<file path="src/rtl/noc_input_buffer_if.sv">
// Bundle of link-side and fcu-side signals for one NoC router input buffer.
// The master modport is the buffer's view; the slave modport is the
// surrounding router/link environment that feeds and drains it.

interface noc_input_buffer_if #(
   parameter int DATA_W = 32,
   parameter int PTR_W  = 2
) ();

   // upstream link side
   logic                in_valid;
   logic [DATA_W+1:0]   in_flit;
   logic                credit_out;

   // downstream fcu side
   logic                out_valid;
   logic [DATA_W+1:0]   out_flit;
   logic                out_sop;
   logic                out_eop;
   logic                out_ready;
   logic                pkt_active;

   // status
   logic [PTR_W:0]      count;
   logic                overflow_err;
   logic                proto_err;

   modport master (
      input  in_valid,
      input  in_flit,
      input  out_ready,
      output credit_out,
      output out_valid,
      output out_flit,
      output out_sop,
      output out_eop,
      output pkt_active,
      output count,
      output overflow_err,
      output proto_err
   );

   modport slave (
      output in_valid,
      output in_flit,
      output out_ready,
      input  credit_out,
      input  out_valid,
      input  out_flit,
      input  out_sop,
      input  out_eop,
      input  pkt_active,
      input  count,
      input  overflow_err,
      input  proto_err
   );

endinterface

</file>
<file path="src/rtl/noc_input_buffer.sv">
// Per-port input buffer of the NoC router. Stores incoming flits in a
// credit-managed circular FIFO, presents the head flit to the flow control
// unit, returns one credit upstream per consumed flit and watches the packet
// framing of the incoming link for diagnostic purposes.

module noc_input_buffer #(
   parameter int DATA_W = 32,
   parameter int DEPTH  = 4,
   parameter int PTR_W  = 2
) (
   input  logic                clk,
   input  logic                rst,
   noc_input_buffer_if.master  bus
);

   localparam int FLIT_W = DATA_W + 2;

   localparam logic [1:0] TYPE_BODY   = 2'b00;
   localparam logic [1:0] TYPE_HEAD   = 2'b01;
   localparam logic [1:0] TYPE_TAIL   = 2'b10;
   localparam logic [1:0] TYPE_SINGLE = 2'b11;

   localparam logic [0:0] ST_IDLE   = 1'b0;
   localparam logic [0:0] ST_IN_PKT = 1'b1;

   localparam logic [PTR_W:0] FULL_COUNT = (PTR_W+1)'(DEPTH);

   logic [FLIT_W-1:0] mem [DEPTH];
   logic [PTR_W-1:0]  wr_ptr;
   logic [PTR_W-1:0]  rd_ptr;
   logic [PTR_W:0]    count_q;
   logic              credit_q;
   logic              pkt_active_q;
   logic              overflow_q;
   logic              proto_q;
   logic [0:0]        in_state;

   logic              full;
   logic              empty;
   logic              do_deq;
   logic              do_enq;
   logic              do_drop;
   logic [1:0]        in_type;
   logic [1:0]        head_type;
   logic [FLIT_W-1:0] head_flit;
   logic              frame_bad;
   logic [0:0]        in_state_nxt;

   // Occupancy flags and the transfer decisions for this cycle. A full buffer
   // can still accept a flit when the head leaves in the same cycle.
   always_comb begin
      full      = (count_q == FULL_COUNT);
      empty     = (count_q == '0);
      do_deq    = !empty && bus.out_ready;
      do_enq    = bus.in_valid && (!full || do_deq);
      do_drop   = bus.in_valid && full && !do_deq;
      in_type   = bus.in_flit[FLIT_W-1:DATA_W];
      head_flit = mem[rd_ptr];
      head_type = head_flit[FLIT_W-1:DATA_W];
   end

   // Input framing check: decides the next framing state and whether the
   // arriving flit breaks the head/body/tail sequence.
   always_comb begin
      in_state_nxt = in_state;
      frame_bad    = 1'b0;
      if (bus.in_valid) begin
         if (in_state == ST_IDLE) begin
            case (in_type)
               TYPE_HEAD:   in_state_nxt = ST_IN_PKT;
               TYPE_SINGLE: in_state_nxt = ST_IDLE;
               default:     frame_bad    = 1'b1;
            endcase
         end else begin
            case (in_type)
               TYPE_BODY:   in_state_nxt = ST_IN_PKT;
               TYPE_TAIL:   in_state_nxt = ST_IDLE;
               default:     frame_bad    = 1'b1;
            endcase
         end
      end
   end

   // Flit storage; contents need no reset because out_valid masks stale data.
   always_ff @(posedge clk) begin
      if (do_enq) begin
         mem[wr_ptr] <= bus.in_flit;
      end
   end

   // Pointers and occupancy; a reset discards everything buffered.
   always_ff @(posedge clk) begin
      if (rst) begin
         wr_ptr  <= '0;
         rd_ptr  <= '0;
         count_q <= '0;
      end else begin
         if (do_enq) begin
            wr_ptr <= wr_ptr + 1'b1;
         end
         if (do_deq) begin
            rd_ptr <= rd_ptr + 1'b1;
         end
         if (do_enq && !do_deq) begin
            count_q <= count_q + 1'b1;
         end else if (do_deq && !do_enq) begin
            count_q <= count_q - 1'b1;
         end
      end
   end

   // One credit goes back upstream in the cycle after each dequeue.
   always_ff @(posedge clk) begin
      if (rst) begin
         credit_q <= 1'b0;
      end else begin
         credit_q <= do_deq;
      end
   end

   // Output-side packet tracking so the fcu can hold its allocation.
   always_ff @(posedge clk) begin
      if (rst) begin
         pkt_active_q <= 1'b0;
      end else if (do_deq) begin
         if (head_type == TYPE_HEAD) begin
            pkt_active_q <= 1'b1;
         end else if (head_type == TYPE_TAIL) begin
            pkt_active_q <= 1'b0;
         end
      end
   end

   // Framing state plus the sticky diagnostic error flags.
   always_ff @(posedge clk) begin
      if (rst) begin
         in_state   <= ST_IDLE;
         overflow_q <= 1'b0;
         proto_q    <= 1'b0;
      end else begin
         in_state <= in_state_nxt;
         if (do_drop) begin
            overflow_q <= 1'b1;
         end
         if (frame_bad) begin
            proto_q <= 1'b1;
         end
      end
   end

   assign bus.out_valid    = !empty;
   assign bus.out_flit     = head_flit;
   assign bus.out_sop      = !empty && ((head_type == TYPE_HEAD) || (head_type == TYPE_SINGLE));
   assign bus.out_eop      = !empty && ((head_type == TYPE_TAIL) || (head_type == TYPE_SINGLE));
   assign bus.credit_out   = credit_q;
   assign bus.pkt_active   = pkt_active_q;
   assign bus.count        = count_q;
   assign bus.overflow_err = overflow_q;
   assign bus.proto_err    = proto_q;

endmodule

</file>
<file path="src/flat_wrapper.sv">
// flat-port wrapper written by rule: the top's interface ports become plain ports
module noc_input_buffer_flat 
#(
   parameter int DATA_W = 32,
   parameter int DEPTH  = 4,
   parameter int PTR_W  = 2
)
  (clk, rst, bus_in_valid, bus_in_flit, bus_out_ready, bus_credit_out, bus_out_valid, bus_out_flit, bus_out_sop, bus_out_eop, bus_pkt_active, bus_count, bus_overflow_err, bus_proto_err);
  noc_input_buffer_if #(.DATA_W(DATA_W), .PTR_W(PTR_W)) bus_i ();
  input  logic clk;
  input  logic rst;
  input wire logic [$bits(bus_i.in_valid)-1:0] bus_in_valid;
  input wire logic [$bits(bus_i.in_flit)-1:0] bus_in_flit;
  input wire logic [$bits(bus_i.out_ready)-1:0] bus_out_ready;
  output wire logic [$bits(bus_i.credit_out)-1:0] bus_credit_out;
  output wire logic [$bits(bus_i.out_valid)-1:0] bus_out_valid;
  output wire logic [$bits(bus_i.out_flit)-1:0] bus_out_flit;
  output wire logic [$bits(bus_i.out_sop)-1:0] bus_out_sop;
  output wire logic [$bits(bus_i.out_eop)-1:0] bus_out_eop;
  output wire logic [$bits(bus_i.pkt_active)-1:0] bus_pkt_active;
  output wire logic [$bits(bus_i.count)-1:0] bus_count;
  output wire logic [$bits(bus_i.overflow_err)-1:0] bus_overflow_err;
  output wire logic [$bits(bus_i.proto_err)-1:0] bus_proto_err;
  assign bus_i.in_valid = bus_in_valid;
  assign bus_i.in_flit = bus_in_flit;
  assign bus_i.out_ready = bus_out_ready;
  assign bus_credit_out = bus_i.credit_out;
  assign bus_out_valid = bus_i.out_valid;
  assign bus_out_flit = bus_i.out_flit;
  assign bus_out_sop = bus_i.out_sop;
  assign bus_out_eop = bus_i.out_eop;
  assign bus_pkt_active = bus_i.pkt_active;
  assign bus_count = bus_i.count;
  assign bus_overflow_err = bus_i.overflow_err;
  assign bus_proto_err = bus_i.proto_err;
  noc_input_buffer #(.DATA_W(DATA_W), .DEPTH(DEPTH), .PTR_W(PTR_W)) u_core (.clk(clk), .rst(rst), .bus(bus_i));
endmodule
</file>
<file path="config.mk">
export PLATFORM = ihp-sg13g2
export DESIGN_NAME = noc_input_buffer_flat
export DESIGN_NICKNAME = d
export VERILOG_FILES = /design/src/rtl/noc_input_buffer_if.sv /design/src/rtl/noc_input_buffer.sv /design/src/flat_wrapper.sv
export SDC_FILE = /design/constraint.sdc
export NUM_CORES = 1
export LEC_CHECK = 0
export BUFFER_PORTS_ARGS = -buffer_cell sg13g2_buf_4
export CAP_MARGIN = 10
export CORE_MARGIN = 20
export CORE_UTILIZATION = 45
export DETAILED_ROUTE_END_ITERATION = 8
export GPL_TIMING_DRIVEN = 0
export PLACE_DENSITY = 0.66
export SYNTH_ARGS = -nofsm -noshare
export SYNTH_HDL_FRONTEND = slang
export SYNTH_SLANG_ARGS = --single-unit
</file>
<file path="constraint.sdc">
create_clock -name clk -period 3.9 [get_ports clk]
set_clock_uncertainty 0.2 [all_clocks]
set_input_delay 0.78 -clock clk [delete_from_list [all_inputs] [get_ports clk]]
set_output_delay 0.78 -clock clk [all_outputs]
set_load 0.02 [all_outputs]
</file>
After elaboration in Yosys (flattened, before gate mapping)
Memories as Yosys holds them, arrays and structs flattened. A register that Yosys moved wholly into a read port is not among the register bits.
Cells that the tools add are included.
{"block": "classes", "addsub": 4, "n_reduce_logical": 22, "eq_ne": 7, "mux": 15}
{"op": "$mux 1", "count": 11}
{"op": "$eq 2x2->1 const B", "count": 4}
{"op": "$logic_and 1x1->1", "count": 8}
{"op": "$mux 3", "count": 2}
{"op": "$add 2x1->2 const B", "count": 2}
{"op": "$eq 2x1->1 const B", "count": 2}
{"op": "$logic_not 1->1", "count": 4}
{"op": "$mux 2", "count": 2}
{"op": "$reduce_bool 2->1", "count": 2}
{"op": "$reduce_or 2->1", "count": 2}
{"op": "$add 3x1->3 const B", "count": 1}
{"op": "$eq 3x3->1 const B", "count": 1}
{"op": "$logic_not 3->1", "count": 1}
{"op": "$logic_or 1x1->1", "count": 3}
{"op": "$sub 3x1->3 const B", "count": 1}
{"op": "$logic_not 2->1", "count": 1}
{"op": "$reduce_and 2->1", "count": 1}
{"block": "word_totals", "word_cells": 57, "output_inout_bits": 44, "regBits": 12, "in_bits": 38, "n_memories": 1, "ram_bits": 136}
{"name": "u_core.mem", "words": 4, "word_bits": 34, "read_ports": 1, "rd_clocked_by_memory_dff": 1, "write_ports": 1, "line_no": "noc_input_buffer.sv:28", "rtl": "logic [FLIT_W-1:0] mem [DEPTH];"}

Logic depth before layout (Yosys ltp)
Gate-level depths: netlist (run 1).
{"block": "depth", "ltp_word": 9, "depth_mapped": 7, "mapped_depth_nobuf": 4}

Worst setup path after synthesis (run 1)
No wires, ideal clock.
{"block": "synth_path", "kind": "register to output", "startpoint": "register (tool-made name)", "endpoint": "output port bus_out_flit[0]", "arrival_time_ns": 0.849, "stages_incl_launch_ff": 4, "n_path_buf": 2, "setup_slack_ns": 2.071, "t_required_ns": 2.920, "cell_sequence": "dfrbpq_1 -> buf_2 -> buf_2 -> mux4_1"}
{"item": "end: declaration", "line_no": "flat_wrapper.sv:17", "rtl": "output wire logic [$bits(bus_i.out_flit)-1:0] bus_out_flit;"}

==> results.yml, run 1 <==
status:
  outcome: "complete, but fails checks"
  violations: "fanout limit"
drt:
  post_drt_wl_per_cell_um: 29.7
  routed_wl_um: 21800
  drt.antenna.violating_nets: 0
  drtPass1Iterations: 4
  viasPerCell: 5.54
  route.detailed.drc: 0
  routed-via-count: 4057
  dr.first_iter.drc_count: 151
clocking:
  clkTransAtPathRegs_ns: 0.03
  ctsHtreeMaxLevel: 5
  cts-resized-gates: 0
  cts.root.buffer_cell: "buf_8"
  numClockSinks: 150
  insertion_delay_to_the_later_sink_of_the_worst_skew_pair_ns: 0.36
  cts_buffer_depth: 3
  hold_buffers: 0
  cts_tree: "done"
  post_cts.repair.setup_buffers: 0
  cts_inserted_buffers: 49
power_and_ir_drop:
  power_frac_seq_pct: 53.0
  power.leakage_nw: 815
  clockPowerShare_pct: 33.5
  p_sw_share_pct: 17.8
  switchingPower_mw: 0.936
  combinationalPowerShare_pct: 13.6
  power.ir.vdd_worst_uv: 4110
  p_per_area_nw_per_um2: 316
  power.internal_mw: 4.32
setup_path:
  critical_path_arrival_ns: 1.75
  worst_r2r_path_depth: 9
  crit_type: "reg2out"
  critical_path.reg2reg.endpoint: "u_core.mem[0][25]$_DFFE_PP_"
  r2r_start: "u_core.bus.count[1]$_SDFFE_PP0P_"
  register_to_register_setup_slack_ns: 2.03
  critical_path.max_fanout: 8
  worst_ep_required_time_ns: 2.92
  startpoint_type: "flop"
  setup.worst_path.end_class: "output pin"
global_route:
  grt_overflow: 0
  grt_pass1_wl_um: 33600
  grt_antenna_before_repair: 0
  grt_max_degree: 17
  first_global_vias: 4609
  globalRouteTotalUtil_pct: 7.04
synth:
  synth_warnings: 1
  post_synth_instance_area_um2: 12700
  syn_area_cell_um2: 30.0
  synthesized_instance_count: 423
  post-synth-top-area-fraction_pct: 58.0
  ys_seq_elements: 150
  synth.yosys.seq_area_share_pct: 58.0
  yosysTopAreaCell: "dfrbpq_1"
  synth_area_leaders: "dfrbpq_1 58%, mux2_1 21%, mux4_1 9.9%"
  netlist-cell-type-count: 31
sta:
  fanout_violations: 1
  final_min_period_over_clock_period_pct: 70.0
  setup_repair_after_global_routing_missed_its_margin: "no"
  finalHoldViolCount: 0
  hold_slack_ns: 0.0889
  fmax_mhz: 366
  timing_worst_slew_pin_value_ns: 0.468
  final.min_clock_period_ns: 2.73
  fin_setup_tns_ns: 0
  maxSlewHeadroom_pct: 81.3
  maxSlewViolCount: 0
  setup_viol: 0
floorplan:
  floorplan.initialDensity_pct: 46.5
  die_w_um: 208
  tapCellCount: 0
  placeableCoreArea_um2: 27200
  boundary_pin_count: 82
  die_height_um: 208
  core.rowCount: 43
  die_area_um2: 43200
layout:
  fillers: 1275
  multiInputGateArea_um2: 4440
  fraction_of_final_layout_cells_sized_beyond_drive_strength_1_pct: 22.0
  fin_nets: 762
  register_area_um2: 7350
  antenna-diode-count: 0
  flow.area_growth_from_synthesis_pct: 31.1
  layout.cell_area.non_filler_um2: 16600
worst_hold_path:
  min-delay-path-class: "reg2reg"
  worstHoldPathCells: 2
  worst_hold_startpoint: "u_core.bus.overflow_err$_SDFFE_PP0P_"
  min_to: "u_core.bus.overflow_err$_SDFFE_PP0P_"
place:
  dpl-instance-area_um2: 15100
  gpl.final_weighted_congestion: 0.502
  half_perimeter_wire_length_after_detailed_placement_um: 15900
  placement.io_buffers: 79
flow_run:
  max_cap_violations: 0
-- sequential cells by signal (all words and copies together) (netlist names), named ones only --
name / flops
u_core.rd_ptr: 2
u_core.bus.credit_out: 1
u_core.bus.overflow_err: 1
u_core.in_state: 1
u_core.mem: 136
u_core.bus.count: 3
u_core.bus.pkt_active: 1
u_core.wr_ptr: 2
u_core.bus.proto_err: 1
-- synth_stat cells --
| cell | n |
|---|---|
| nand4_1 | 1 |
| inv_4 | 1 |
| nor2_2 | 1 |
| nor2_1 | 11 |
| and4_1 | 1 |
| a21oi_2 | 1 |
| a21o_2 | 1 |
| buf_2 | 5 |
| or2_1 | 1 |
| nor3_2 | 3 |
| nor3_1 | 3 |
| nand2_1 | 4 |
| buf_8 | 5 |
| mux4_1 | 33 |
| buf_1 | 8 |
| xor2_1 | 3 |
| mux2_1 | 144 |
| and2_1 | 2 |
| buf_16 | 13 |
| a221oi_1 | 1 |
| xnor2_1 | 2 |
| tiehi | 1 |
| o21ai_1 | 7 |
| buf_4 | 2 |
| inv_1 | 5 |
| nor2b_2 | 1 |
| a21oi_1 | 6 |
| nand3_1 | 4 |
| or3_1 | 2 |
| dfrbpq_1 | 150 |
| nor2b_1 | 1 |
-- critical path, stage by stage (launching register included) --
cell      delay (ns)
dfrbpq_1        0.17
buf_2           0.17
buf_2           0.18
buf_1           0.40
mux4_1          0.36
buf_4           0.10
-- through the flow --
step                power [mW]  worst slack [ns]  cells  util (%)
detailed placement        3.52              1.43    673      55.3
floorplan                 3.25              2.07    572         -
global placement          3.48              1.80    651      54.7
global route              5.45              1.08    732      61.0
CTS                       5.30              1.13    732      61.0
finish                    5.26              1.17    732      61.0
-- how the worst max path moves through the flow --
stage	from	slack (ns)	end	depth (start not counted)
2_1_floorplan	flop	2.07	bus_out_flit[0]	3
3_3_place_gp	flop	1.80	bus_out_flit[27]	4
3_5_place_dp	bus_in_valid	1.43	u_core.mem[2][21]$_DFFE_PP_	9
4_1_cts	flop	1.13	bus_out_flit[27]	5
5_1_grt	flop	1.08	bus_out_flit[14]	5
6_report	flop	1.17	bus_out_flit[14]	5
-- per-layer routing --
metal | part of all wire [%] | global-route usage, % | routed length [um] | vias up
Metal5 | 0 | 0 | 0 | -
Metal3 | 45 | 11.5 | 9800 | 27
Metal1 | - | - | - | 2177
Metal2 | 55 | 17.3 | 11900 | 1853
Metal4 | 0.46 | 0 | 100 | 0
-- final cells by class --
cell class	instances	share of cell area (%)
Inverter	6	0.229
Buffer	33	5.06
Tie cell	150	6.55
Clock buffer	49	9.05
Multi-Input combinational cell	233	26.7
Timing Repair Buffer	101	7.86
Clock inverter	10	0.328
Sequential cell	150	44.2
-- cell usage in the layout (no fill, tap or decap), drive strengths merged --
cell type | synthesis | layout
buf | 33 | 183
dfrbpq | 150 | 150
tiehi | 1 | 150
mux2 | 144 | 144
mux4 | 33 | 33
inv | 6 | 16
nor2 | 12 | 12
o21ai | 7 | 7
a21oi | 7 | 7
nor3 | 6 | 6
nand3 | 4 | 4
nand2 | 4 | 4
xor2 | 3 | 3
or3 | 2 | 2
and2 | 2 | 2
xnor2 | 2 | 2
nor2b | 2 | 2
a21o | 1 | 1
and4 | 1 | 1
a221oi | 1 | 1
or2 | 1 | 1
nand4 | 1 | 1
-- kinds of logic (layout without fill, tap and decap cells) --
logic type | after synthesis | in the layout | share of synthesized area, %
other | 1 | 150 | 0.0573
muxes | 177 | 177 | 30.5
xor gates and xnor gates | 5 | 5 | 0.573
buffers and inverters | 39 | 199 | 6.93
DFF | 150 | 150 | 58.0
AOI/OAI and AO/OA | 16 | 16 | 1.27
and+or+nand+nor | 35 | 35 | 2.62
-- power by group through the flow --
| stage | combinational (mW) | clock [mW] | sequential, mW |
|---|---|---|---|
| after floorplan | 0.498 | 0 | 2.75 |
| after global placement | 0.695 | 0 | 2.79 |
| final | 0.713 | 1.76 | 2.79 |
| after CTS | 0.725 | 1.78 | 2.79 |
| after detailed placement | 0.716 | 0 | 2.81 |
| after global routing | 0.770 | 1.86 | 2.82 |
Note: power is estimated with default switching activity, not from simulation.
==> run 2: changes to the inputs <==
- PLACE_DENSITY: 0.66 -> 0.68
- clock period: 3.9 -> 2.2 ns (I/O delays scaled with it)
==> results.yml, run 2 (synthesis results as in run 1) <==
power_and_ir_drop:
  p_per_area_nw_per_um2: 554
  power.ir.vdd_worst_uv: 3890
  power.leakage_nw: 810
place:
  placement.io_buffers: 79
  half_perimeter_wire_length_after_detailed_placement_um: 16000
  gpl.final_weighted_congestion: 0.493
  dpl-instance-area_um2: 15100
layout:
  largest_reg_flops: 136
  fillers: 1262
  layout.cell_area.non_filler_um2: 16800
  fin_nets: 771
  layout.cells.most_common_list: "150 x tiehi, 149 x dfrbpq_1, 144 x mux2_1"
  register_with_the_most_flip_flops: "u_core.mem"
  flow.area_growth_from_synthesis_pct: 32.7
  antenna-diode-count: 0
  fraction_of_final_layout_cells_sized_beyond_drive_strength_1_pct: 22.7
  most_common_cell_after_layout_fill_and_taps_aside: "tiehi"
sta:
  setup_repair_after_global_routing_missed_its_margin: "no"
  final.min_clock_period_ns: 2.07
  final_min_period_over_clock_period_pct: 94.3
  finalHoldViolCount: 0
  timing_worst_slew_pin_value_ns: 0.313
  fin_setup_tns_ns: 0
  setup_viol: 0
  fanout_violations: 1
  maxSlewHeadroom_pct: 87.5
  maxSlewViolCount: 0
  fmax_mhz: 482
global_route:
  globalRoutemetal3Util_pct: 11.2
  globalRouteTotalUtil_pct: 6.94
  grt_antenna_before_repair: 0
  grt_pass1_wl_um: 33400
  grt_metal2_usage_pct: 17.2
  metal4_usage_pct: 0
  grt_max_degree: 17
  grt_overflow: 0
  first_global_vias: 4582
  grt_busiest_layer: "Metal2"
worst_hold_path:
  min-delay-path-class: "in2reg"
clocking:
  cts_inserted_buffers: 49
  cts_tree: "done"
  post_cts.repair.setup_buffers: 0
  cts.root.buffer_cell: "buf_8"
  cts_buffer_depth: 3
  numClockSinks: 150
  insertion_delay_to_the_later_sink_of_the_worst_skew_pair_ns: 0.38
  clkTransAtPathRegs_ns: 0.03
  ctsHtreeMaxLevel: 5
drt:
  viasPerCell: 5.40
  post_drt_wl_per_cell_um: 28.7
  drt.antenna.violating_nets: 0
  drtPass1Iterations: 4
  routed-via-count: 4002
  route.detailed.drc: 0
  routed_wl_um: 21300
  dr.first_iter.drc_count: 148
setup_path:
  critical_path.max_fanout: 8
  crit_type: "in2reg"
  setup.worst_path.end_class: "flop"
  critical_path.max_stage_delay_ns: 0.35
  crit_path_top_cell_by_count: "buf_1"
  critical-path-slowest-cell: "dlygate4sd3_1"
  worst_ep_required_time_ns: 2.24
  critical_path_arrival_ns: 2.12
  startpoint_type: "input port"
  crit_chain: "dlygate4sd3_1 -> buf_4 -> buf_1 -> inv_4 -> a21o_2 -> nor3_2 -> buf_8 -> buf_16 -> buf_1 -> mux2_1"
floorplan:
  die_height_um: 208
  core.rowCount: 43
  boundary_pin_count: 82
  placeableCoreArea_um2: 27200
  die_area_um2: 43200
  floorplan.initialDensity_pct: 46.5
  die_w_um: 208
  tapCellCount: 0
status:
  violations: "fanout limit"
  outcome: "complete, but fails checks"
flow_run:
  max_cap_violations: 0
-- run 2: power by group --
part           internal [mW]  switching, mW
Combinational          0.817          0.459
Sequential              4.69          0.255
Clock                   2.17          0.935
Total                   7.67           1.65
-- run 2: stage by stage --
step	setup slack [ns]	instances	utilization, %	power (mW)	hold slack (ns)
2_1_floorplan	0.711	572	-	5.76	0.0985
3_3_place_gp	0.443	651	54.7	6.17	0.0803
3_5_place_dp	0.105	673	55.3	6.25	0.0874
4_1_cts	0.0221	733	61.2	9.38	0.0382
5_1_grt	0.0170	741	61.8	9.67	0.00212
6_report	0.125	741	61.8	9.32	0.0612
-- run 2: path summary, 6_finish.rpt --
check | from | endpoint | slack, ns | depth (start not counted)
setup / recovery | bus_in_valid | u_core.mem[1][16]$_DFFE_PP_ | 0.13 | 10
hold / removal | bus_in_flit[3] | u_core.mem[1][3]$_DFFE_PP_ | 0.06 | 2
setup reg to reg | u_core.bus.count[1]$_SDFFE_PP0P_ | u_core.mem[1][16]$_DFFE_PP_ | 0.33 | 9
hold reg to reg | u_core.bus.proto_err$_SDFFE_PP0P_ | u_core.bus.proto_err$_SDFFE_PP0P_ | 0.09 | 2
-- run 2: repair_timing --
action                                  4_1_cts  5_1_grt
hold buffers                                  1        9
gates cloned                                  0        0
endpoints found under the setup margin       24       22
resized for setup                             9        3
endpoints found under the hold margin         1       13
-- run 2: area by class of cell --
cell class	count	area [um^2]	area share (%)
tie cells	150	1090	6.47
clock inverters	10	54.4	0.324
plain buffers	32	838	4.98
multi-input cells	233	4440	26.4
inverters	6	38.1	0.227
repair buffers	111	1510	8.96
flip-flops and latches	150	7350	43.7
clock buffers	49	1500	8.94
-- run 2: layer usage --
layer,vias up,routed length [um]
Metal3,28,9530
Metal2,1781,11600
Metal1,2193,-
Metal4,0,123
Metal5,-,0
-- run 2: critical path, delay by kind of cell --
kind                   cells  cell delay [ns]
buffers and inverters      7             1.16
muxes                      1             0.23
AOI/OAI and AO/OA          1             0.17
and+or+nand+nor            1             0.11
==> run 3: changes to the inputs <==
- PLACE_DENSITY: 0.68 -> 0.66
- SLEW_MARGIN: not set -> 20
- clock period: 2.2 -> 2.35 ns (I/O delays scaled with it)
==> results.yml, run 3 (synthesis results as in run 1) <==
sta:
  maxSlewViolCount: 0
  setup_viol: 0
  fin_setup_tns_ns: 0
  maxSlewHeadroom_pct: 86.9
  finalHoldViolCount: 0
  fmax_mhz: 450
  final.min_clock_period_ns: 2.22
  timing_worst_slew_pin_value_ns: 0.328
  postLayoutSetupSlackWorst_ns: 0.128
  setup_repair_after_global_routing_missed_its_margin: "no"
  final_min_period_over_clock_period_pct: 94.5
  fanout_violations: 1
layout:
  layout.cells.most_common_list: "150 x dfrbpq_1, 150 x tiehi, 144 x mux2_1"
  antenna-diode-count: 0
  register_with_the_most_flip_flops: "u_core.mem"
  post_route_core_utilization_pct: 61.1
  largest_reg_flops: 136
  flow.area_growth_from_synthesis_pct: 31.2
  fin_nets: 762
  fraction_of_final_layout_cells_sized_beyond_drive_strength_1_pct: 22.7
global_route:
  globalRouteTotalUtil_pct: 7.05
  grt_antenna_before_repair: 0
  grt_pass1_wl_um: 33600
  grt_max_degree: 17
  grt_overflow: 0
  first_global_vias: 4607
place:
  place_ws_ns: 0.188
  placement.io_buffers: 79
  gpl.final_weighted_congestion: 0.502
  half_perimeter_wire_length_after_detailed_placement_um: 15900
drt:
  routed-via-count: 4049
  route.detailed.drc: 0
  dr.first_iter.drc_count: 142
  routed_wl_um: 21700
  viasPerCell: 5.53
  post_drt_wl_per_cell_um: 29.7
  drt.antenna.violating_nets: 0
  drtPass1Iterations: 4
power_and_ir_drop:
  clockPowerShare_pct: 33.4
  power.ir.vdd_worst_uv: 6810
  combinationalPowerShare_pct: 13.6
  report.power.total_mw: 8.72
  power.internal_mw: 7.17
  p_per_area_nw_per_um2: 525
  power_frac_seq_pct: 53.0
  power.leakage_nw: 814
  switchingPower_mw: 1.55
  p_sw_share_pct: 17.8
clocking:
  cts_buffer_depth: 3
  clkTransAtPathRegs_ns: 0.03
  ctsHtreeMaxLevel: 5
  numClockSinks: 150
  cts_inserted_buffers: 49
  post_cts.repair.setup_buffers: 0
  insertion_delay_to_the_later_sink_of_the_worst_skew_pair_ns: 0.36
  cts_tree: "done"
  cts.root.buffer_cell: "buf_8"
setup_path:
  crit_type: "reg2out"
  crit_path_top_cell_by_count: "buf_2"
  worst_r2r_path_depth: 9
  path_delay_family: "buffers and inverters"
  total_stage_count_of_the_critical_path: 5
  critical_path.max_fanout: 8
  crit_buf_inv: 4
  setup.worst_path.end_class: "output pin"
  critical_path_arrival_ns: 1.55
  critical-path-slowest-cell: "mux4_1"
  worst_ep_required_time_ns: 1.68
  critical_path.max_stage_delay_ns: 0.31
  startpoint_type: "flop"
  crit_chain: "buf_2 -> buf_2 -> buf_2 -> mux4_1 -> buf_4"
  setup.worst_path.end: "bus_out_flit[17]"
  r2r_start: "u_core.bus.count[1]$_SDFFE_PP0P_"
  register_to_register_setup_slack_ns: 0.48
  critical_path.reg2reg.endpoint: "u_core.mem[0][25]$_DFFE_PP_"
status:
  violations: "fanout limit"
  outcome: "complete, but fails checks"
floorplan:
  placeableCoreArea_um2: 27200
  die_w_um: 208
  boundary_pin_count: 82
  die_height_um: 208
  floorplan.initialDensity_pct: 46.5
  die_area_um2: 43200
  core.rowCount: 43
  tapCellCount: 0
flow_run:
  max_cap_violations: 0
worst_hold_path:
  min-delay-path-class: "in2reg"
[run 3: worst reg2reg max path: stages (launching register included)]
cell and delay, ns:
dfrbpq_1 0.20, buf_8 0.08, buf_1 0.17, nor2_2 0.12, a21o_2 0.18, nor3_2 0.11
buf_8 0.13, buf_16 0.08, buf_1 0.25, mux2_1 0.23
[run 3: metal layers]
layer   track usage [%]  vias to the layer above  routed length, um
Metal1                -                     2175                  -
Metal2             17.3                     1847              11700
Metal3             11.5                       27               9840
Metal4                0                        0                170
Metal5                0                        -                  0
[run 3: repair_timing]
action	in CTS	in global routing
resized for setup	3	2
hold buffers	0	0
endpoints found under the setup margin	24	12
[run 3: power groups by stage]
stage	clock network (mW)	logic, mW	registers, mW
after detailed placement	0	1.19	4.66
after global placement	0	1.15	4.62
final	2.92	1.18	4.62
after CTS	2.96	1.20	4.63
after global routing	3.09	1.28	4.68
after floorplan	0	0.826	4.56
[run 3: worst min path at each step]
| stage | startpoint | end | slack (ns) | depth (start not counted) |
|---|---|---|---|---|
| global placement | u_core.bus.proto_err$_SDFFE_PP0P_ | u_core.bus.proto_err$_SDFFE_PP0P_ | 0.08 | 2 |
| CTS | rst | u_core.in_state$_SDFFE_PP0P_ | 0.03 | 2 |
| global route | bus_in_flit[0] | u_core.mem[2][0]$_DFFE_PP_ | 0.03 | 2 |
| floorplan | u_core.mem[1][0]$_DFFE_PP_ | u_core.mem[1][0]$_DFFE_PP_ | 0.1 | 1 |
| finish | rst | u_core.in_state$_SDFFE_PP0P_ | 0.05 | 2 |
| detailed placement | u_core.bus.overflow_err$_SDFFE_PP0P_ | u_core.bus.overflow_err$_SDFFE_PP0P_ | 0.09 | 2 |
[run 3: metrics by stage]
stage / cells / area [um^2] / hold WS [ns]
2_1_floorplan: 572 / 13800 / 0.0985
3_3_place_gp: 651 / 14900 / 0.0777
3_5_place_dp: 673 / 15100 / 0.0858
4_1_cts: 732 / 16600 / 0.0281
5_1_grt: 732 / 16600 / 0.0330
6_report: 732 / 16600 / 0.0514
[run 3: layout make-up]
cell class	count	area [um^2]
multi-input combinational	233	4440
buffer	33	840
inverter	6	38.1
fill	1275	10600
clock inverter	10	54.4
tie	150	1090
timing repair buffer	101	1320
clock buffer	49	1500
sequential	150	7350
